Note: the PDK is modified. The flow below ran on ASAP7 with modified .lib files, in which the cells' delays, pin capacitances and power were randomly rescaled. The results are therefore not those of the original ASAP7. The other PDK files (.lef, .gds, wire RC) are unchanged.

$ cat src/rtl/par_ser_param.sv
// par_ser_param -- parametrised parallel-to-serial converter.
//
// Accepts a WIDTH-bit word on a strobe/ready handshake. It then shifts the
// word out on d_out at one bit per clock, MSB- or LSB-first. An even or odd
// parity bit can optionally follow the data bits. A new word offered during
// the last bit of a frame follows with no idle gap.
//
// Ports:
//   clk    : system clock, rising edge
//   rst    : asynchronous active-high reset
//   strobe : load request
//   d_in   : parallel word, captured when strobe && ready
//   ready  : a word can be accepted on the coming edge
//   d_out  : registered serial data (IDLE_LEVEL when no frame is active)
//   frame  : high while a data or parity bit is on d_out
//   done   : high during the last bit of a frame
module par_ser_param #(
  parameter int unsigned WIDTH      = 8,
  parameter bit          MSB_FIRST  = 1'b1,
  parameter bit          PARITY_EN  = 1'b0,
  parameter bit          PARITY_ODD = 1'b0,
  parameter bit          IDLE_LEVEL = 1'b0
) (
  input  logic             clk,
  input  logic             rst,
  input  logic             strobe,
  input  logic [WIDTH-1:0] d_in,
  output logic             ready,
  output logic             d_out,
  output logic             frame,
  output logic             done
);

  // Frame length and bit-index encodings.
  localparam int unsigned N        = WIDTH + (PARITY_EN ? 32'd1 : 32'd0);
  localparam int unsigned CW       = $clog2(N + 32'd1);
  localparam logic [CW-1:0] LAST_IDX = CW'(N - 32'd1);
  localparam logic [CW-1:0] PAR_IDX  = CW'(WIDTH);

  typedef enum logic [1:0] {
    IDLE  = 2'd0,
    SHIFT = 2'd1,
    PAR   = 2'd2
  } state_t;

  state_t           state;
  logic [WIDTH-1:0] shreg;
  logic             par_bit;
  logic [CW-1:0]    cnt;

  logic             accept;
  logic             is_last;
  logic [CW-1:0]    cnt_inc;
  logic             first_bit;
  logic [WIDTH-1:0] load_shreg;
  logic             next_bit;
  logic [WIDTH-1:0] next_shreg;

  // Parity of a data word; odd parity is the inverted XOR.
  function automatic logic calc_parity(input logic [WIDTH-1:0] w);
    return (^w) ^ PARITY_ODD;
  endfunction

  assign accept  = strobe & ready;
  assign is_last = (cnt == LAST_IDX);
  assign cnt_inc = cnt + CW'(1);

  // Bit selection: the first bit goes straight to d_out on accept. The
  // shift register therefore holds the remaining bits pre-shifted, so the
  // next bit is always at the outgoing end.
  always_comb begin
    if (MSB_FIRST) begin
      first_bit  = d_in[WIDTH-1];
      load_shreg = {d_in[WIDTH-2:0], 1'b0};
      next_bit   = shreg[WIDTH-1];
      next_shreg = {shreg[WIDTH-2:0], 1'b0};
    end else begin
      first_bit  = d_in[0];
      load_shreg = {1'b0, d_in[WIDTH-1:1]};
      next_bit   = shreg[0];
      next_shreg = {1'b0, shreg[WIDTH-1:1]};
    end
  end

  // Frame state machine with registered serial outputs.
  always_ff @(posedge clk or posedge rst) begin
    if (rst) begin
      state   <= IDLE;
      shreg   <= '0;
      par_bit <= 1'b0;
      cnt     <= '0;
      d_out   <= IDLE_LEVEL;
      frame   <= 1'b0;
      done    <= 1'b0;
      ready   <= 1'b1;
    end else if (accept) begin
      // ready is only high in IDLE or the last-bit cycle, so this also
      // covers the back-to-back case.
      state   <= SHIFT;
      shreg   <= load_shreg;
      par_bit <= calc_parity(d_in);
      cnt     <= '0;
      d_out   <= first_bit;
      frame   <= 1'b1;
      done    <= 1'b0;   // N >= 2, so bit 0 is never the last bit
      ready   <= 1'b0;
    end else begin
      case (state)
        SHIFT, PAR: begin
          if (is_last) begin
            state <= IDLE;
            cnt   <= '0;
            d_out <= IDLE_LEVEL;
            frame <= 1'b0;
            done  <= 1'b0;
            ready <= 1'b1;
          end else begin
            cnt   <= cnt_inc;
            frame <= 1'b1;
            done  <= (cnt_inc == LAST_IDX);
            ready <= (cnt_inc == LAST_IDX);
            if (PARITY_EN && (cnt_inc == PAR_IDX)) begin
              state <= PAR;
              d_out <= par_bit;
            end else begin
              state <= SHIFT;
              d_out <= next_bit;
              shreg <= next_shreg;
            end
          end
        end
        default: begin
          state <= IDLE;
          cnt   <= '0;
          d_out <= IDLE_LEVEL;
          frame <= 1'b0;
          done  <= 1'b0;
          ready <= 1'b1;
        end
      endcase
    end
  end

endmodule

$ cat config.mk
export PLATFORM = asap7
export DESIGN_NAME = par_ser_param
export DESIGN_NICKNAME = d
export VERILOG_FILES = /design/src/rtl/par_ser_param.sv
export SDC_FILE = /design/constraint.sdc
export NUM_CORES = 1
export LEC_CHECK = 0
export ABC_AREA = 1
export BUFFER_PORTS_ARGS = -buffer_cell BUFx4_ASAP7_75t_R
export CORE_UTILIZATION = 47
export CORNER = TC
export CTS_BUF_LIST = BUFx4_ASAP7_75t_R
export DETAILED_ROUTE_END_ITERATION = 7
export PLACE_DENSITY = 0.66
export SYNTH_ARGS = -nofsm -noshare
export SYNTH_HDL_FRONTEND = slang
export SYNTH_SLANG_ARGS = --single-unit
export TC_NLDM_LIB_FILES = /design/modified/asap7sc7p5t_AO_RVT_TT_nldm_211120.lib /design/modified/asap7sc7p5t_INVBUF_RVT_TT_nldm_220122.lib /design/modified/asap7sc7p5t_OA_RVT_TT_nldm_211120.lib /design/modified/asap7sc7p5t_SIMPLE_RVT_TT_nldm_211120.lib /design/modified/asap7sc7p5t_SEQ_RVT_TT_nldm_220123.lib
$ cat constraint.sdc
# times in ps, capacitances in fF
create_clock -name clk -period 350 [get_ports clk]
set_clock_uncertainty 20 [all_clocks]
set_input_delay 87.5 -clock clk [delete_from_list [all_inputs] [get_ports clk]]
set_output_delay 87.5 -clock clk [all_outputs]
set_load 5 [all_outputs]
$ cat asap7_excerpts/config.mk
# Excerpt of asap7/config.mk
# The design's config.mk overrides what is set with ?=.
export DONT_USE_CELLS          = *x1p*_ASAP7* *xp*_ASAP7*
export DONT_USE_CELLS          += SDF* ICG*
export PLACE_DENSITY ?= 0.60
export MIN_ROUTING_LAYER       ?= M2
export MIN_CLK_ROUTING_LAYER   ?= M4
export MAX_ROUTING_LAYER       ?= M7
$ cat asap7_excerpts/tech.lef
# Excerpt of asap7/lef/asap7_tech_1x_201209.lef
LAYER M2
  TYPE ROUTING ;
  DIRECTION HORIZONTAL ;
  WIDTH 0.018 ;
  PITCH 0.045 0.036 ;
END M2
LAYER M3
  TYPE ROUTING ;
  DIRECTION VERTICAL ;
  PITCH 0.036 ;
  WIDTH 0.018 ;
END M3
LAYER M4
  TYPE ROUTING ;
  DIRECTION HORIZONTAL ;
  PITCH 0.048 ;
  WIDTH 0.024 ;
END M4
LAYER M5
  TYPE ROUTING ;
  DIRECTION VERTICAL ;
  PITCH 0.048 ;
  WIDTH 0.024 ;
END M5
LAYER M6
  TYPE ROUTING ;
  DIRECTION HORIZONTAL ;
  PITCH 0.064 ;
  WIDTH 0.032 ;
END M6
LAYER M7
  TYPE ROUTING ;
  DIRECTION VERTICAL ;
  PITCH 0.064 ;
  WIDTH 0.032 ;
  TYPE ROUTING ;
  DIRECTION VERTICAL ;
END M7
# Excerpt of asap7/lef/asap7sc7p5t_28_R_1x_220121a.lef
SITE asap7sc7p5t
  CLASS CORE ;
  SIZE 0.054 BY 0.270 ;
END asap7sc7p5t
$ cat asap7_excerpts/setRC.tcl
# Excerpt of asap7/setRC.tcl
# Resistance in kohm and capacitance in fF, per um of wire. Final timing uses extracted values instead.
set_layer_rc -layer M2 -resistance 4.62311E-02 -capacitance 1.84542E-01
set_layer_rc -layer M3 -resistance 3.63251E-02 -capacitance 1.53955E-01
set_layer_rc -layer M4 -resistance 2.03083E-02 -capacitance 1.89434E-01
set_layer_rc -layer M5 -resistance 1.93005E-02 -capacitance 1.71593E-01
set_layer_rc -layer M6 -resistance 1.18619E-02 -capacitance 1.76146E-01
set_layer_rc -layer M7 -resistance 1.25311E-02 -capacitance 1.47030E-01
set_wire_rc -signal -resistance 3.23151E-02 -capacitance 1.73323E-01
set_wire_rc -clock -resistance 5.13971E-02 -capacitance 1.44549E-01
$ cat asap7_excerpts/modified/cells.lib
/* modified .lib (not the original values) */
/* An excerpt, not the whole library; the values are the modified ones that the flow read. It holds,
   for a selection of cell families, the type with the most instances after synthesis (run 1). Some
   cells of the worst setup path after layout (run 1) are included. Some of that path's arcs have
   their delay table, with only the index points near the path's slews and loads. Further tables are
   examples, with their first few index points only. All files have the units and conditions of the
   first. Other cells, attributes and tables are omitted. */
/* /design/modified/asap7sc7p5t_AO_RVT_TT_nldm_211120.lib (modified) */
library (asap7sc7p5t_AO_RVT_TT_nldm_211120) {
  delay_model : table_lookup;
  capacitive_load_unit (1,ff);
  leakage_power_unit : "1pW";
  time_unit : "1ps";
  voltage_unit : "1V";
  input_threshold_pct_fall : 50;
  input_threshold_pct_rise : 50;
  nom_voltage : 0.7;
  output_threshold_pct_fall : 50;
  output_threshold_pct_rise : 50;
  slew_lower_threshold_pct_fall : 10;
  slew_lower_threshold_pct_rise : 10;
  slew_upper_threshold_pct_fall : 90;
  slew_upper_threshold_pct_rise : 90;
  lu_table_template (delay_template_7x7_x1) {
    variable_1 : input_net_transition;
    variable_2 : total_output_net_capacitance;
  }
  cell (AO21x1_ASAP7_75t_R) {
    area : 0.08748;
    leakage_power () {
      value : 86.1464;
    }
    pin (Y) {
      direction : output;
      function : "(A1 * A2) + (B)";
      max_capacitance : 46.08;
      timing () {
        related_pin : "A1";
        timing_sense : positive_unate;
        timing_type : combinational;
        cell_rise (delay_template_7x7_x1) {
          index_1 ("5, 10");
          index_2 ("0.72, 1.44");
          values ( \
            "22.5502, 26.9762", \
            "24.0486, 28.4725" \
          );
        }
      }
    }
    pin (A1) {
      direction : input;
      capacitance : 0.567145;
    }
    pin (A2) {
      direction : input;
      capacitance : 0.58142;
    }
    pin (B) {
      direction : input;
      capacitance : 0.582152;
    }
  }
}
/* /design/modified/asap7sc7p5t_INVBUF_RVT_TT_nldm_220122.lib (modified) */
library (asap7sc7p5t_INVBUF_RVT_TT_nldm_211120) {
  lu_table_template (delay_template_7x7_x1) {
    variable_1 : input_net_transition;
    variable_2 : total_output_net_capacitance;
  }
  cell (BUFx4_ASAP7_75t_R) {
    area : 0.10206;
    pin (Y) {
      direction : output;
      function : "A";
      max_capacitance : 184.32;
      timing () {
        related_pin : "A";
        timing_sense : positive_unate;
        timing_type : combinational;
        cell_rise (delay_template_7x7_x1) {
          index_1 ("40, 80");
          index_2 ("2.88, 5.76");
          values ( \
            "38.4594, 42.573", \
            "49.3224, 53.6431" \
          );
        }
      }
    }
    pin (A) {
      direction : input;
      capacitance : 0.608789;
    }
  }
  cell (INVx1_ASAP7_75t_R) {
    area : 0.04374;
    leakage_power () {
      value : 45.5313;
    }
    pin (Y) {
      direction : output;
      function : "!A";
      max_capacitance : 46.08;
    }
    pin (A) {
      direction : input;
      capacitance : 0.657124;
    }
  }
  cell (INVx2_ASAP7_75t_R) {
    area : 0.05832;
    pin (Y) {
      direction : output;
      function : "!A";
      max_capacitance : 92.16;
      timing () {
        related_pin : "A";
        timing_sense : negative_unate;
        timing_type : combinational;
        cell_rise (delay_template_7x7_x1) {
          index_1 ("20, 40");
          index_2 ("2.88, 5.76, 11.52");
          values ( \
            "23.118, 32.4176, 50.0961", \
            "31.3303, 43.3855, 61.7763" \
          );
        }
      }
    }
    pin (A) {
      direction : input;
      capacitance : 1.26438;
    }
  }
}
/* /design/modified/asap7sc7p5t_OA_RVT_TT_nldm_211120.lib (modified) */
library (asap7sc7p5t_OA_RVT_TT_nldm_211120) {
  lu_table_template (delay_template_7x7_x1) {
    variable_1 : input_net_transition;
    variable_2 : total_output_net_capacitance;
  }
  cell (OA21x2_ASAP7_75t_R) {
    area : 0.10206;
    leakage_power () {
      value : 238.281;
    }
    pin (Y) {
      direction : output;
      function : "(A1 * B) + (A2 * B)";
      max_capacitance : 92.16;
      timing () {
        related_pin : "A1";
        timing_sense : positive_unate;
        timing_type : combinational;
        cell_rise (delay_template_7x7_x1) {
          index_1 ("5, 10");
          index_2 ("1.44, 2.88, 5.76");
          values ( \
            "23.5591, 27.6782, 34.8276", \
            "25.2578, 29.3741, 36.5147" \
          );
        }
      }
    }
    pin (A1) {
      direction : input;
      capacitance : 0.726636;
    }
    pin (A2) {
      direction : input;
      capacitance : 0.766207;
    }
    pin (B) {
      direction : input;
      capacitance : 0.750177;
    }
  }
}
/* /design/modified/asap7sc7p5t_SIMPLE_RVT_TT_nldm_211120.lib (modified) */
library (asap7sc7p5t_SIMPLE_RVT_TT_nldm_211120) {
  lu_table_template (delay_template_7x7_x1) {
    variable_1 : input_net_transition;
    variable_2 : total_output_net_capacitance;
  }
  power_lut_template (power_template_7x7_x1) {
    variable_1 : input_transition_time;
    variable_2 : total_output_net_capacitance;
  }
  cell (AND2x2_ASAP7_75t_R) {
    area : 0.08748;
    leakage_power () {
      value : 125.82;
    }
    pin (Y) {
      direction : output;
      function : "(A * B)";
      max_capacitance : 92.16;
      timing () {
        related_pin : "A";
        timing_sense : positive_unate;
        timing_type : combinational;
        cell_rise (delay_template_7x7_x1) {
          index_1 ("5, 10, 20");
          index_2 ("1.44, 2.88, 5.76");
          values ( \
            "31.1983, 36.9513, 46.9465", \
            "33.1431, 38.8787, 48.9124", \
            "36.8495, 42.5753, 52.5834" \
          );
        }
      }
    }
    pin (A) {
      direction : input;
      capacitance : 0.628324;
    }
    pin (B) {
      direction : input;
      capacitance : 0.684219;
    }
  }
  cell (NAND2x1_ASAP7_75t_R) {
    area : 0.08748;
    leakage_power () {
      value : 62.0401;
    }
    pin (Y) {
      direction : output;
      function : "(!A) + (!B)";
      max_capacitance : 46.08;
      timing () {
        related_pin : "A";
        timing_sense : negative_unate;
        timing_type : combinational;
        cell_rise (delay_template_7x7_x1) {
          index_1 ("5, 10");
          index_2 ("0.72, 1.44, 2.88");
          values ( \
            "10.1696, 13.0745, 18.7403", \
            "11.8506, 14.8509, 20.4979" \
          );
        }
      }
      internal_power () {
        related_pin : "B";
        rise_power (power_template_7x7_x1) {
          index_1 ("5, 10, 20");
          index_2 ("0.72, 1.44, 2.88");
          values ( \
            "0.219101, 0.227817, 0.234876", \
            "0.210482, 0.21731, 0.225209", \
            "0.201955, 0.20715, 0.215021" \
          );
        }
      }
    }
    pin (A) {
      direction : input;
      capacitance : 0.930772;
    }
    pin (B) {
      direction : input;
      capacitance : 0.930911;
    }
  }
  cell (NOR2x1_ASAP7_75t_R) {
    area : 0.08748;
    leakage_power () {
      value : 85.3453;
    }
    pin (Y) {
      direction : output;
      function : "(!A * !B)";
      max_capacitance : 46.08;
      timing () {
        related_pin : "A";
        timing_sense : negative_unate;
        timing_type : combinational;
        cell_rise (delay_template_7x7_x1) {
          index_1 ("5, 10, 20");
          index_2 ("0.72, 1.44, 2.88");
          values ( \
            "8.64141, 11.2537, 16.3999", \
            "10.0414, 12.6743, 17.8473", \
            "12.2642, 15.1939, 20.3946" \
          );
        }
      }
      internal_power () {
        related_pin : "B";
        rise_power (power_template_7x7_x1) {
          index_1 ("5, 10");
          index_2 ("0.72, 1.44, 2.88");
          values ( \
            "0.353526, 0.360454, 0.365433", \
            "0.342317, 0.352978, 0.355936" \
          );
        }
      }
    }
    pin (A) {
      direction : input;
      capacitance : 0.901224;
    }
    pin (B) {
      direction : input;
      capacitance : 0.915462;
    }
  }
  cell (OR3x1_ASAP7_75t_R) {
    area : 0.08748;
    leakage_power () {
      value : 65.1991;
    }
    pin (Y) {
      direction : output;
      function : "(A) + (B) + (C)";
      max_capacitance : 46.08;
      timing () {
        related_pin : "A";
        timing_sense : positive_unate;
        timing_type : combinational;
        cell_rise (delay_template_7x7_x1) {
          index_1 ("5, 10, 20");
          index_2 ("0.72, 1.44, 2.88");
          values ( \
            "14.6352, 18.0015, 24.3988", \
            "16.4784, 19.8384, 26.2458", \
            "19.6409, 23.009, 29.4235" \
          );
        }
      }
    }
    pin (A) {
      direction : input;
      capacitance : 0.668405;
    }
    pin (B) {
      direction : input;
      capacitance : 0.62496;
    }
    pin (C) {
      direction : input;
      capacitance : 0.625283;
    }
  }
  cell (TIEHIx1_ASAP7_75t_R) {
    area : 0.04374;
    leakage_power () {
      value : 0.68393;
    }
    pin (H) {
      direction : output;
      function : "1";
    }
  }
}
/* /design/modified/asap7sc7p5t_SEQ_RVT_TT_nldm_220123.lib (modified) */
library (asap7sc7p5t_SEQ_RVT_TT_nldm_220123) {
  lu_table_template (delay_template_7x7) {
    variable_1 : input_net_transition;
    variable_2 : total_output_net_capacitance;
  }
  power_lut_template (passive_power_template_7x1) {
    variable_1 : input_transition_time;
  }
  cell (DFFASRHQNx1_ASAP7_75t_R) {
    area : 0.37908;
    leakage_power () {
      value : 285.669;
    }
    pin (QN) {
      direction : output;
      function : "IQN";
      max_capacitance : 46.08;
      timing () {
        related_pin : "CLK";
        timing_sense : non_unate;
        timing_type : rising_edge;
        cell_fall (delay_template_7x7) {
          index_1 ("20, 40");
          index_2 ("1.44, 2.88");
          values ( \
            "65.1134, 74.4754", \
            "70.9484, 80.3131" \
          );
        }
      }
    }
    pin (CLK) {
      direction : input;
      capacitance : 0.513818;
      internal_power () {
        when : "(!D * !RESETN * !SETN * !QN)";
        rise_power (passive_power_template_7x1) {
          index_1 ("5, 10");
          values ( \
            "0.269684, 0.266749" \
          );
        }
      }
    }
    pin (D) {
      direction : input;
      capacitance : 0.623464;
    }
    pin (RESETN) {
      direction : input;
      capacitance : 0.821167;
    }
    pin (SETN) {
      direction : input;
      capacitance : 1.19819;
    }
    ff (IQN,IQNN) {
      clear : "!SETN";
      clocked_on : "CLK";
      next_state : "!D";
      preset : "!RESETN";
    }
  }
}
(results with the modified .lib)
# Cells and area after synthesis (run 1), for the excerpt's cell types
[synth_cell_usage]
columns = ["cell_type", "n", "area_um2"]
rows = [
  ["NOR2x1", 17, 1.487],
  ["NAND2x1", 16, 1.400],
  ["INVx1", 16, 0.700],
  ["DFFASRHQNx1", 15, 5.686],
  ["AND2x2", 6, 0.525],
  ["OA21x2", 1, 0.102],
  ["AO21x1", 1, 0.087],
  ["OR3x1", 1, 0.087],
  ["INVx2", 1, 0.058],
  ["TIEHIx1", 1, 0.044],
  ["other types (4)", 17, 2.624],
  ["total", 92, 12.801],
]

# Slew, load and delay along the final worst setup path (run 1)
# With extracted wires. A load is pins plus wire; the timer also models wire resistance, so a delay can differ from the table's value at that load.
[layout_launch]
path_type = "register to output"
launch_clock_arrival_ps = 55.0
[layout_arcs]
columns = ["cell_type", "pins", "edge_in_out", "input_wire_delay_ps", "in_slew_ps", "load_cap_fF", "arc_delay_ps"]
rows = [
  ["DFFASRHQNx1", "CLK->QN", "rise->fall", 0.0, 21.6, 2.29, 71.0],
  ["INVx2", "A->Y", "fall->rise", 0.1, 35.5, 4.42, 35.4],
  ["BUFx4", "A->Y", "rise->rise", 0.1, 44.2, 5.17, 42.6],
]
[layout_capture]
arrival_time_ps = 204.9
t_required_ps = 242.5
setup_slack_ps = 37.6

(results with the modified .lib)
==> results_dict.tcl, run 1 <==
set metrics [dict create \
    status "completed" \
    slew_headroom 0.751 \
    p_leak_nw 9.26 \
    cts_root_buffer "BUFx4" \
    drv_slew 0 \
    syn_avg_cell_area_um2 0.139 \
    die_area_um2 52.1 \
    crit_arrival_ps 205 \
    fp.dieW_um 7.22 \
    start_kind "register" \
    first_iter_violations 2 \
    vdd_ir_drop_max_uv 8000 \
    grtUsageTotal 0.0529 \
    worst_slew_pin_slew_ps 79.7 \
    cp_max_fo 3 \
    cts_buffers 3 \
    drc 0 \
    end_kind "output port" \
    p_per_area_nw_per_um2 15500 \
    grt_pass1_wl_um 342 \
    first_pass_iters 2 \
    diodes 0 \
    power_mw 0.254 \
    clkTransAtPathRegs_ps 22 \
    area_growth_pct 28.1 \
    die_y_um 7.22 \
    r2r_start "ready$_DFF_PP1_" \
    tns_ps 0 \
    ios 15 \
    cts_resized 0 \
    clkSinkCount 15 \
    cts_hold_buf 0 \
    reg2reg_depth 5 \
    vias_per_cell 4.79 \
    synthCells 92 \
    core_um2 26.6 \
    layout.nets 137 \
    clock_path_buffers 2 \
    drtAntennaViolNets 0 \
    gp_congestion 0.477 \
    grt_pass1_vias 845 \
    yosys-top-cells-area "DFFASRHQNx1 (44%), NOR2x1 (12%), NAND2x1 (11%), NAND3x1 (8.8%), NOR3x1 (7.5%)" \
    cts_setup_buffers 0 \
    yosys_warnings 1 \
    yosysTopAreaCell "DFFASRHQNx1" \
    fmax_ghz 3.20 \
    wl_um 193 \
    hold_path_class "in2async" \
    reg2reg_to "cnt[2]$_DFF_PP0_" \
    synth_top_area_share 0.444 \
    worstSetupPathType "reg2out" \
    grt_max_degree 15 \
    wl_per_cell_um 1.18 \
    layout-drive-gt1-share 0.248 \
    insertion_delay_ps 55 \
    cts_tree "done" \
    cts-htree-levels 1 \
    fin_crit_sh 0.893 \
    setup_viol 0 \
    rrSetupSlack_ps 84 \
    cpPeakStageDelay_ps 71 \
    crit_slowest_cell "DFFASRHQNx1" \
    ys_types 14 \
    required_ps 243 \
    path_cells "INVx2 -> BUFx4" \
    maxCapViolations 0 \
    vias 781 \
    netlist_area_um2 12.8 \
    ys_seq_elements 15 \
    grt_setup_unrepaired "false" \
    hold_viol 0 \
    start_util 0.481 \
    row_count 19 \
    portBuffers 14 \
    yosysSeqAreaShare 0.444 \
    overflow 0 \
    hpwlAfterDp_um 155 \
    min_period_ps 312 \
]
power by group:
group          total [mW]  leakage (nW)  internal, mW  switching (mW)
Clock              0.0420         0.375        0.0240          0.0181
Sequential         0.0827          2.38        0.0691          0.0136
Combinational       0.130          6.51        0.0578          0.0719
Total               0.254          9.26         0.151           0.104
area by class of cell:
class | count | area, µm²
well taps | 38 | 1.11
tie cells | 15 | 0.656
fillers | 161 | 10.2
repair buffers | 15 | 1.52
inverters | 18 | 0.860
clock buffers | 3 | 0.306
clock inverters | 1 | 0.0583
flip-flops and latches | 15 | 5.69
multi-input cells | 58 | 6.21
worst max-delay path, delay by kind of cell (launching register included):
family / cells / cell delay (ps)
buffers and inverters: 2 / 78
DFF: 1 / 71
synthesized netlist by cell type, drive strengths merged:
| cell type | n |
|---|---|
| TIEHI | 1 |
| NOR2 | 17 |
| AND2 | 6 |
| AO21 | 1 |
| OR3 | 1 |
| DFFASRHQN | 15 |
| NAND3 | 7 |
| NOR3 | 6 |
| INV | 18 |
| NAND2 | 19 |
| OA21 | 1 |
worst max path at each step:
stage	slack, ps	start	depth (start not counted)	to
2_1_floorplan	81	ready$_DFF_PP1_	5	cnt[2]$_DFF_PP0_
4_1_cts	37	frame$_DFF_PP0_	2	frame
3_3_place_gp	60	strobe	6	shreg[6]$_DFFE_PP0P_
3_5_place_dp	57	strobe	6	shreg[6]$_DFFE_PP0P_
6_report	38	frame$_DFF_PP0_	2	frame
5_1_grt	33	frame$_DFF_PP0_	2	frame
kinds of logic (layout without fill, tap and decap cells):
group	after synthesis	in the layout	share of synthesized area
DFF	15	15	0.444
AOI/OAI and AO/OA	2	2	0.0148
and+or+nand+nor	56	56	0.470
other	1	15	0.00342
buffers and inverters	18	37	0.0672
metrics by stage:
step           hold WS (ps)   util  instances  worst slack [ps]  area (µm²)
3_3_place_gp           43.0  0.603        159              59.7        16.0
3_5_place_dp           43.8  0.603        159              56.8        16.0
5_1_grt                29.3  0.617        163              32.8        16.4
6_report               28.7  0.617        163              37.6        16.4
2_1_floorplan          40.9      -        106              81.4        13.4
4_1_cts                29.3  0.617        163              37.0        16.4
metal layers:
metal  vias to the layer above  track usage  wire, µm
M2                         414        0.101        67
M5                           0       0.0226         8
M7                           -            0         0
M1                         323            -         -
M6                           0            0         0
M3                          30        0.114       105
M4                          14       0.0205        13
flip-flops by register name, indices dropped and copies added, names as in the netlist:
| signal | cells |
|---|---|
| cnt | 4 |
| d_out | 1 |
| done | 1 |
| frame | 1 |
| ready | 1 |
| shreg | 7 |
placed cells by master (no fill, tap or decap), types with 2 or more instances in the layout:
| cell | instances |
|---|---|
| INVx2 | 2 |
| TIEHIx1 | 15 |
| INVx1 | 16 |
| NAND3x1 | 7 |
| NOR3x1 | 6 |
| DFFASRHQNx1 | 15 |
| AND2x2 | 6 |
| NAND2x1 | 16 |
| NOR2x1 | 17 |
| BUFx4 | 17 |
| NAND2x2 | 3 |
Power figures use the tool's default switching activity.
==> inputs of run 2 (changes only) <==
Settings changed: CORE_MARGIN set to 1.2, CTS_BUF_LIST BUFx4_ASAP7_75t_R to unset.
(results with the modified .lib)
==> results_dict.tcl, run 2 (synthesis gave the netlist of run 1 again) <==
set metrics [dict create \
    start_kind "register" \
    grt_max_degree 11 \
    crit_slowest_cell "DFFASRHQNx1" \
    slew_headroom 0.579 \
    row_count 18 \
    fmax_ghz 3.23 \
    cpLargestDelayFamily "buffers and inverters" \
    vias_per_cell 4.79 \
    largest_register_ffs 7 \
    maxCapViolations 0 \
    cts_hold_buf 0 \
    cts-htree-levels 1 \
    overflow 0 \
    clkTransAtPathRegs_ps 33 \
    wl_per_cell_um 1.17 \
    wl_um 189 \
    fp.dieW_um 7.62 \
    gp_congestion 0.451 \
    grt_use_m2 0.0940 \
    regMostFlops "shreg" \
    p_leak_nw 9.36 \
    cpPeakStageDelay_ps 74 \
    grt_pass1_vias 829 \
    fin_crit_sh 0.884 \
    required_ps 243 \
    layout-drive-gt1-share 0.248 \
    insertion_delay_ps 49 \
    busiest_layer "M2" \
    grtUsageTotal 0.0469 \
    grt_pass1_wl_um 347 \
    die_area_um2 58.0 \
    r2r_start "ready$_DFF_PP1_" \
    area_growth_pct 28.1 \
    first_iter_violations 19 \
    worst_slew_pin_slew_ps 135 \
    fillers 151 \
    use_m3 0.0918 \
    end_kind "output port" \
    cts_resized 0 \
    drtAntennaViolNets 0 \
    diodes 0 \
    min_period_ps 310 \
    status "completed" \
    start_util 0.513 \
    vdd_ir_drop_max_uv 6510 \
    crit_arrival_ps 202 \
    drc 0 \
    top_regs "shreg: 7 flops, cnt: 4 flops" \
    fin_util 0.658 \
    crit_buf_inv 2 \
    vias 771 \
    cts_buffers 3 \
    cts_tree "done" \
    p_per_area_nw_per_um2 15900 \
    cts_root_buffer "BUFx2" \
    cts_setup_buffers 0 \
    tns_ps 0 \
    hold_viol 0 \
    startpoint "frame$_DFF_PP0_" \
    first_pass_iters 2 \
    core_um2 24.9 \
    clock_path_buffers 2 \
    m4_usage 0.0169 \
    ios 15 \
    setup_viol 0 \
    drv_slew 0 \
    hold_start "frame$_DFF_PP0_" \
    layout.nets 137 \
    portBuffers 14 \
    die_y_um 7.62 \
    hpwlAfterDp_um 152 \
    path_cells "INVx2 -> BUFx4" \
    worstSetupPathType "reg2out" \
    cp_max_fo 3 \
    hold_path_class "reg2reg" \
    clkSinkCount 15 \
    final_common_cell "NOR2x1" \
    mostFrequentLayoutCells "NOR2x1 (17), INVx1 (16), NAND2x1 (16), DFFASRHQNx1 (15), TIEHIx1 (15)" \
    grt_setup_unrepaired "false" \
]
==> run 2: path summary, 6_finish.rpt <==
check                                  endpoint  slack (ps)  cells past startpoint
max reg2reg                    cnt[3]$_DFF_PP0_          78                      5
min in group asynchronous  shreg[3]$_DFFE_PP0P_          55                      2
max                                       frame          40                      2
min reg2reg                      done$_DFF_PP0_          40                      1
min                              done$_DFF_PP0_          40                      1
max in group asynchronous  shreg[7]$_DFFE_PP0P_         171                      3
==> run 2: where the power goes <==
group,internal [mW],switching [mW],total [mW]
clock network,0.0307,0.0181,0.0488
registers,0.0689,0.0132,0.0821
logic,0.0578,0.0726,0.130
total,0.157,0.104,0.261
==> run 2: final cells by class <==
class                   instances  area (µm²)  area share
well taps                      36        1.05      0.0640
inverters                      18       0.860      0.0524
clock buffers                   4       0.423      0.0258
flip-flops and latches         15        5.69       0.347
multi-input cells              58        6.21       0.379
tie cells                      15       0.656      0.0400
repair buffers                 15        1.52      0.0924
==> run 2: per-stage QoR <==
stage               instances  setup slack (ps)  power (mW)  cell area, µm²  hold WS, ps
floorplan                 106              81.4       0.190            13.4         40.9
global placement          157              59.8       0.214            16.0         41.8
detailed placement        157              59.2       0.215            16.0         42.4
CTS                       161              36.8       0.264            16.4         40.4
global route              161              31.2       0.272            16.4         39.7
finish                    161              40.5       0.261            16.4         40.1
==> run 2: per-layer routing <==
layer / wire (µm) / vias to the layer above
M1: - / 323
M2: 73 / 403
M3: 87 / 32
M4: 15 / 13
M5: 13 / 0
M6: 0 / 0
M7: 0 / -
==> inputs of run 3 (changes only) <==
Settings changed: ABC_AREA 1 to unset, PLACE_DENSITY 0.66 to 0.67, SKIP_LAST_GASP set to 1.
(results with the modified .lib)
==> results_dict.tcl, run 3 <==
set metrics [dict create \
    startpoint "ready$_DFF_PP1_" \
    fillers 115 \
    cts-htree-levels 1 \
    yosys-top-cells-area "DFFASRHQNx1 (52%), AO32x2 (7.3%), AOI21x1 (6.5%), NAND2x1 (5.6%), AND3x1 (3.2%)" \
    setup_viol 0 \
    rrSetupSlack_ps 62 \
    vias_per_cell 5.39 \
    synthSimpleGateAreaFrac 0.177 \
    top_regs "shreg: 7 flops, cnt: 4 flops" \
    cts_buffers 3 \
    die_area_um2 51.9 \
    fp.dieW_um 7.20 \
    clkSinkCount 15 \
    synth.most_common_cell "DFFASRHQNx1" \
    first_pass_iters 3 \
    start_kind "register" \
    fin_util 0.648 \
    stdcell_count 131 \
    cts_root_buffer "BUFx2" \
    yosysSeqAreaShare 0.524 \
    synth_xor_area_frac 0.0148 \
    syn_avg_cell_area_um2 0.167 \
    end_kind "output port" \
    hold_path_class "in2async" \
    hpwlAfterDp_um 139 \
    first_iter_violations 10 \
    layout-drive-gt1-share 0.371 \
    hold_viol 0 \
    regMostFlops "shreg" \
    clkTransAtPathRegs_ps 33 \
    largest_register_ffs 7 \
    cts_setup_buffers 0 \
    synth_compound_area_frac 0.210 \
    p_per_area_nw_per_um2 19500 \
    insertion_delay_ps 50 \
    portBuffers 14 \
    grtUsageTotal 0.0482 \
    async_flop_share 1.00 \
    worstSetupPathType "reg2out" \
    status "completed" \
    area_growth_pct 30.2 \
    grt_pass1_wl_um 303 \
    synth_top_area_share 0.524 \
    reg2reg_depth 4 \
    cpPeakStageDelay_ps 82 \
    yosysTopAreaCell "DFFASRHQNx1" \
    ios 15 \
    fmax_ghz 3.20 \
    vias 706 \
    required_ps 243 \
    path_cells "INVx6 -> BUFx4" \
    tns_ps 0 \
    maxCapViolations 0 \
    core_um2 21.8 \
    grt_setup_unrepaired "false" \
    placed_cell_area_um2 13.7 \
    crit_slowest_cell "DFFASRHQNx1" \
    layout.nets 109 \
    synth_common_cells "DFFASRHQNx1 (15), INVx1 (7), NAND2x1 (7)" \
    reg2reg_to "cnt[2]$_DFF_PP0_" \
    r2r_start "ready$_DFF_PP1_" \
    cp_max_fo 10 \
    grt_max_degree 12 \
    min_period_ps 312 \
    fin_crit_sh 0.892 \
    grt_pass1_vias 701 \
    wl_per_cell_um 1.35 \
    synth_comb_area_leader "compound AO/OA/AOI/OAI gates" \
    drc 0 \
    drtAntennaViolNets 0 \
    synthAdderAreaFrac 0 \
    crit_path_end "ready" \
    netlist_area_um2 10.8 \
    cts_resized 0 \
    slew_headroom 0.585 \
    diodes 0 \
    row_count 17 \
    ys_seq_elements 15 \
    clock_path_buffers 2 \
    synthCells 65 \
    final_area_um2 14.1 \
    whs_ps 54.1 \
    crit_arrival_ps 205 \
    die_y_um 7.20 \
    wl_um 177 \
    cts_tree "done" \
    overflow 0 \
    drv_slew 0 \
    worst_slew_pin_slew_ps 133 \
    p_leak_nw 8.08 \
    vdd_ir_drop_max_uv 6130 \
    dp_cells 127 \
    yosys_warnings 1 \
    ys_types 21 \
    gp_congestion 0.472 \
    cts_hold_buf 0 \
    mostFrequentLayoutCells "DFFASRHQNx1 (15), TIEHIx1 (15), BUFx4 (14), INVx1 (7), NAND2x1 (7)" \
    start_util 0.497 \
    synth-main-ff-cell "DFFASRHQNx1" \
]
-- run 3: changes by cell type in the layout (fill, tap and decap cells not counted), sizes merged, moves of 6 or more --
cell,change
NOR2,-13
NOR3,-6
AOI21,+6
NAND3,-7
NAND2,-12
AO32,+8
INV,-9
-- run 3: per-layer routing --
metal | GRT usage | wire [µm] | vias up
M7 | 0 | 0 | -
M6 | 0 | 0 | 0
M5 | 0.0362 | 13 | 0
M4 | 0.0139 | 11 | 13
M3 | 0.0896 | 84 | 37
M2 | 0.0991 | 68 | 384
M1 | - | - | 272
-- run 3: critical path, delay by kind of cell (launching register included) --
kind,cells,cell delay (ps)
buffers and inverters,2,71
flip-flops,1,82
-- run 3: final cells by class --
cell class	count	area (µm²)	area share
Sequential cell	15	5.69	0.402
Multi-Input combinational cell	39	4.36	0.309
Timing Repair Buffer	15	1.52	0.107
Tap cell	34	0.991	0.0702
Tie cell	15	0.656	0.0464
Inverter	9	0.496	0.0351
Clock buffer	4	0.423	0.0299
-- run 3: how the worst min path moves through the flow --
stage                     depth (start not counted)            startpoint  slack, ps                    to
after CTS                                         2               d_in[7]         55       d_out$_DFF_PP0_
after detailed placement                          2  shreg[1]$_DFFE_PP0P_         68  shreg[1]$_DFFE_PP0P_
after global routing                              2               d_in[7]         52       d_out$_DFF_PP0_
after global placement                            2  shreg[7]$_DFFE_PP0P_         68  shreg[7]$_DFFE_PP0P_
after floorplan                                   2  shreg[7]$_DFFE_PP0P_         63       d_out$_DFF_PP0_
final                                             2                   rst         54       d_out$_DFF_PP0_
-- run 3: logic make-up after synthesis --
family          after synthesis
compound gates               17
xor+xnor                      1
buf+inv                      10
flops                        15
other cells                   1
simple gates                 21
-- run 3: where the power goes --
part	total (mW)	internal (mW)	leakage (nW)	switching, mW
logic	0.129	0.0763	5.13	0.0522
clock network	0.0491	0.0307	0.471	0.0184
registers	0.0984	0.0763	2.48	0.0222
-- run 3: per-stage QoR --
stage / worst slack (ps) / power (mW)
after floorplan: 76.1 / 0.209
after global placement: 52.6 / 0.228
after detailed placement: 49.4 / 0.229
after CTS: 36.5 / 0.277
after global routing: 30.2 / 0.287
final: 37.8 / 0.276
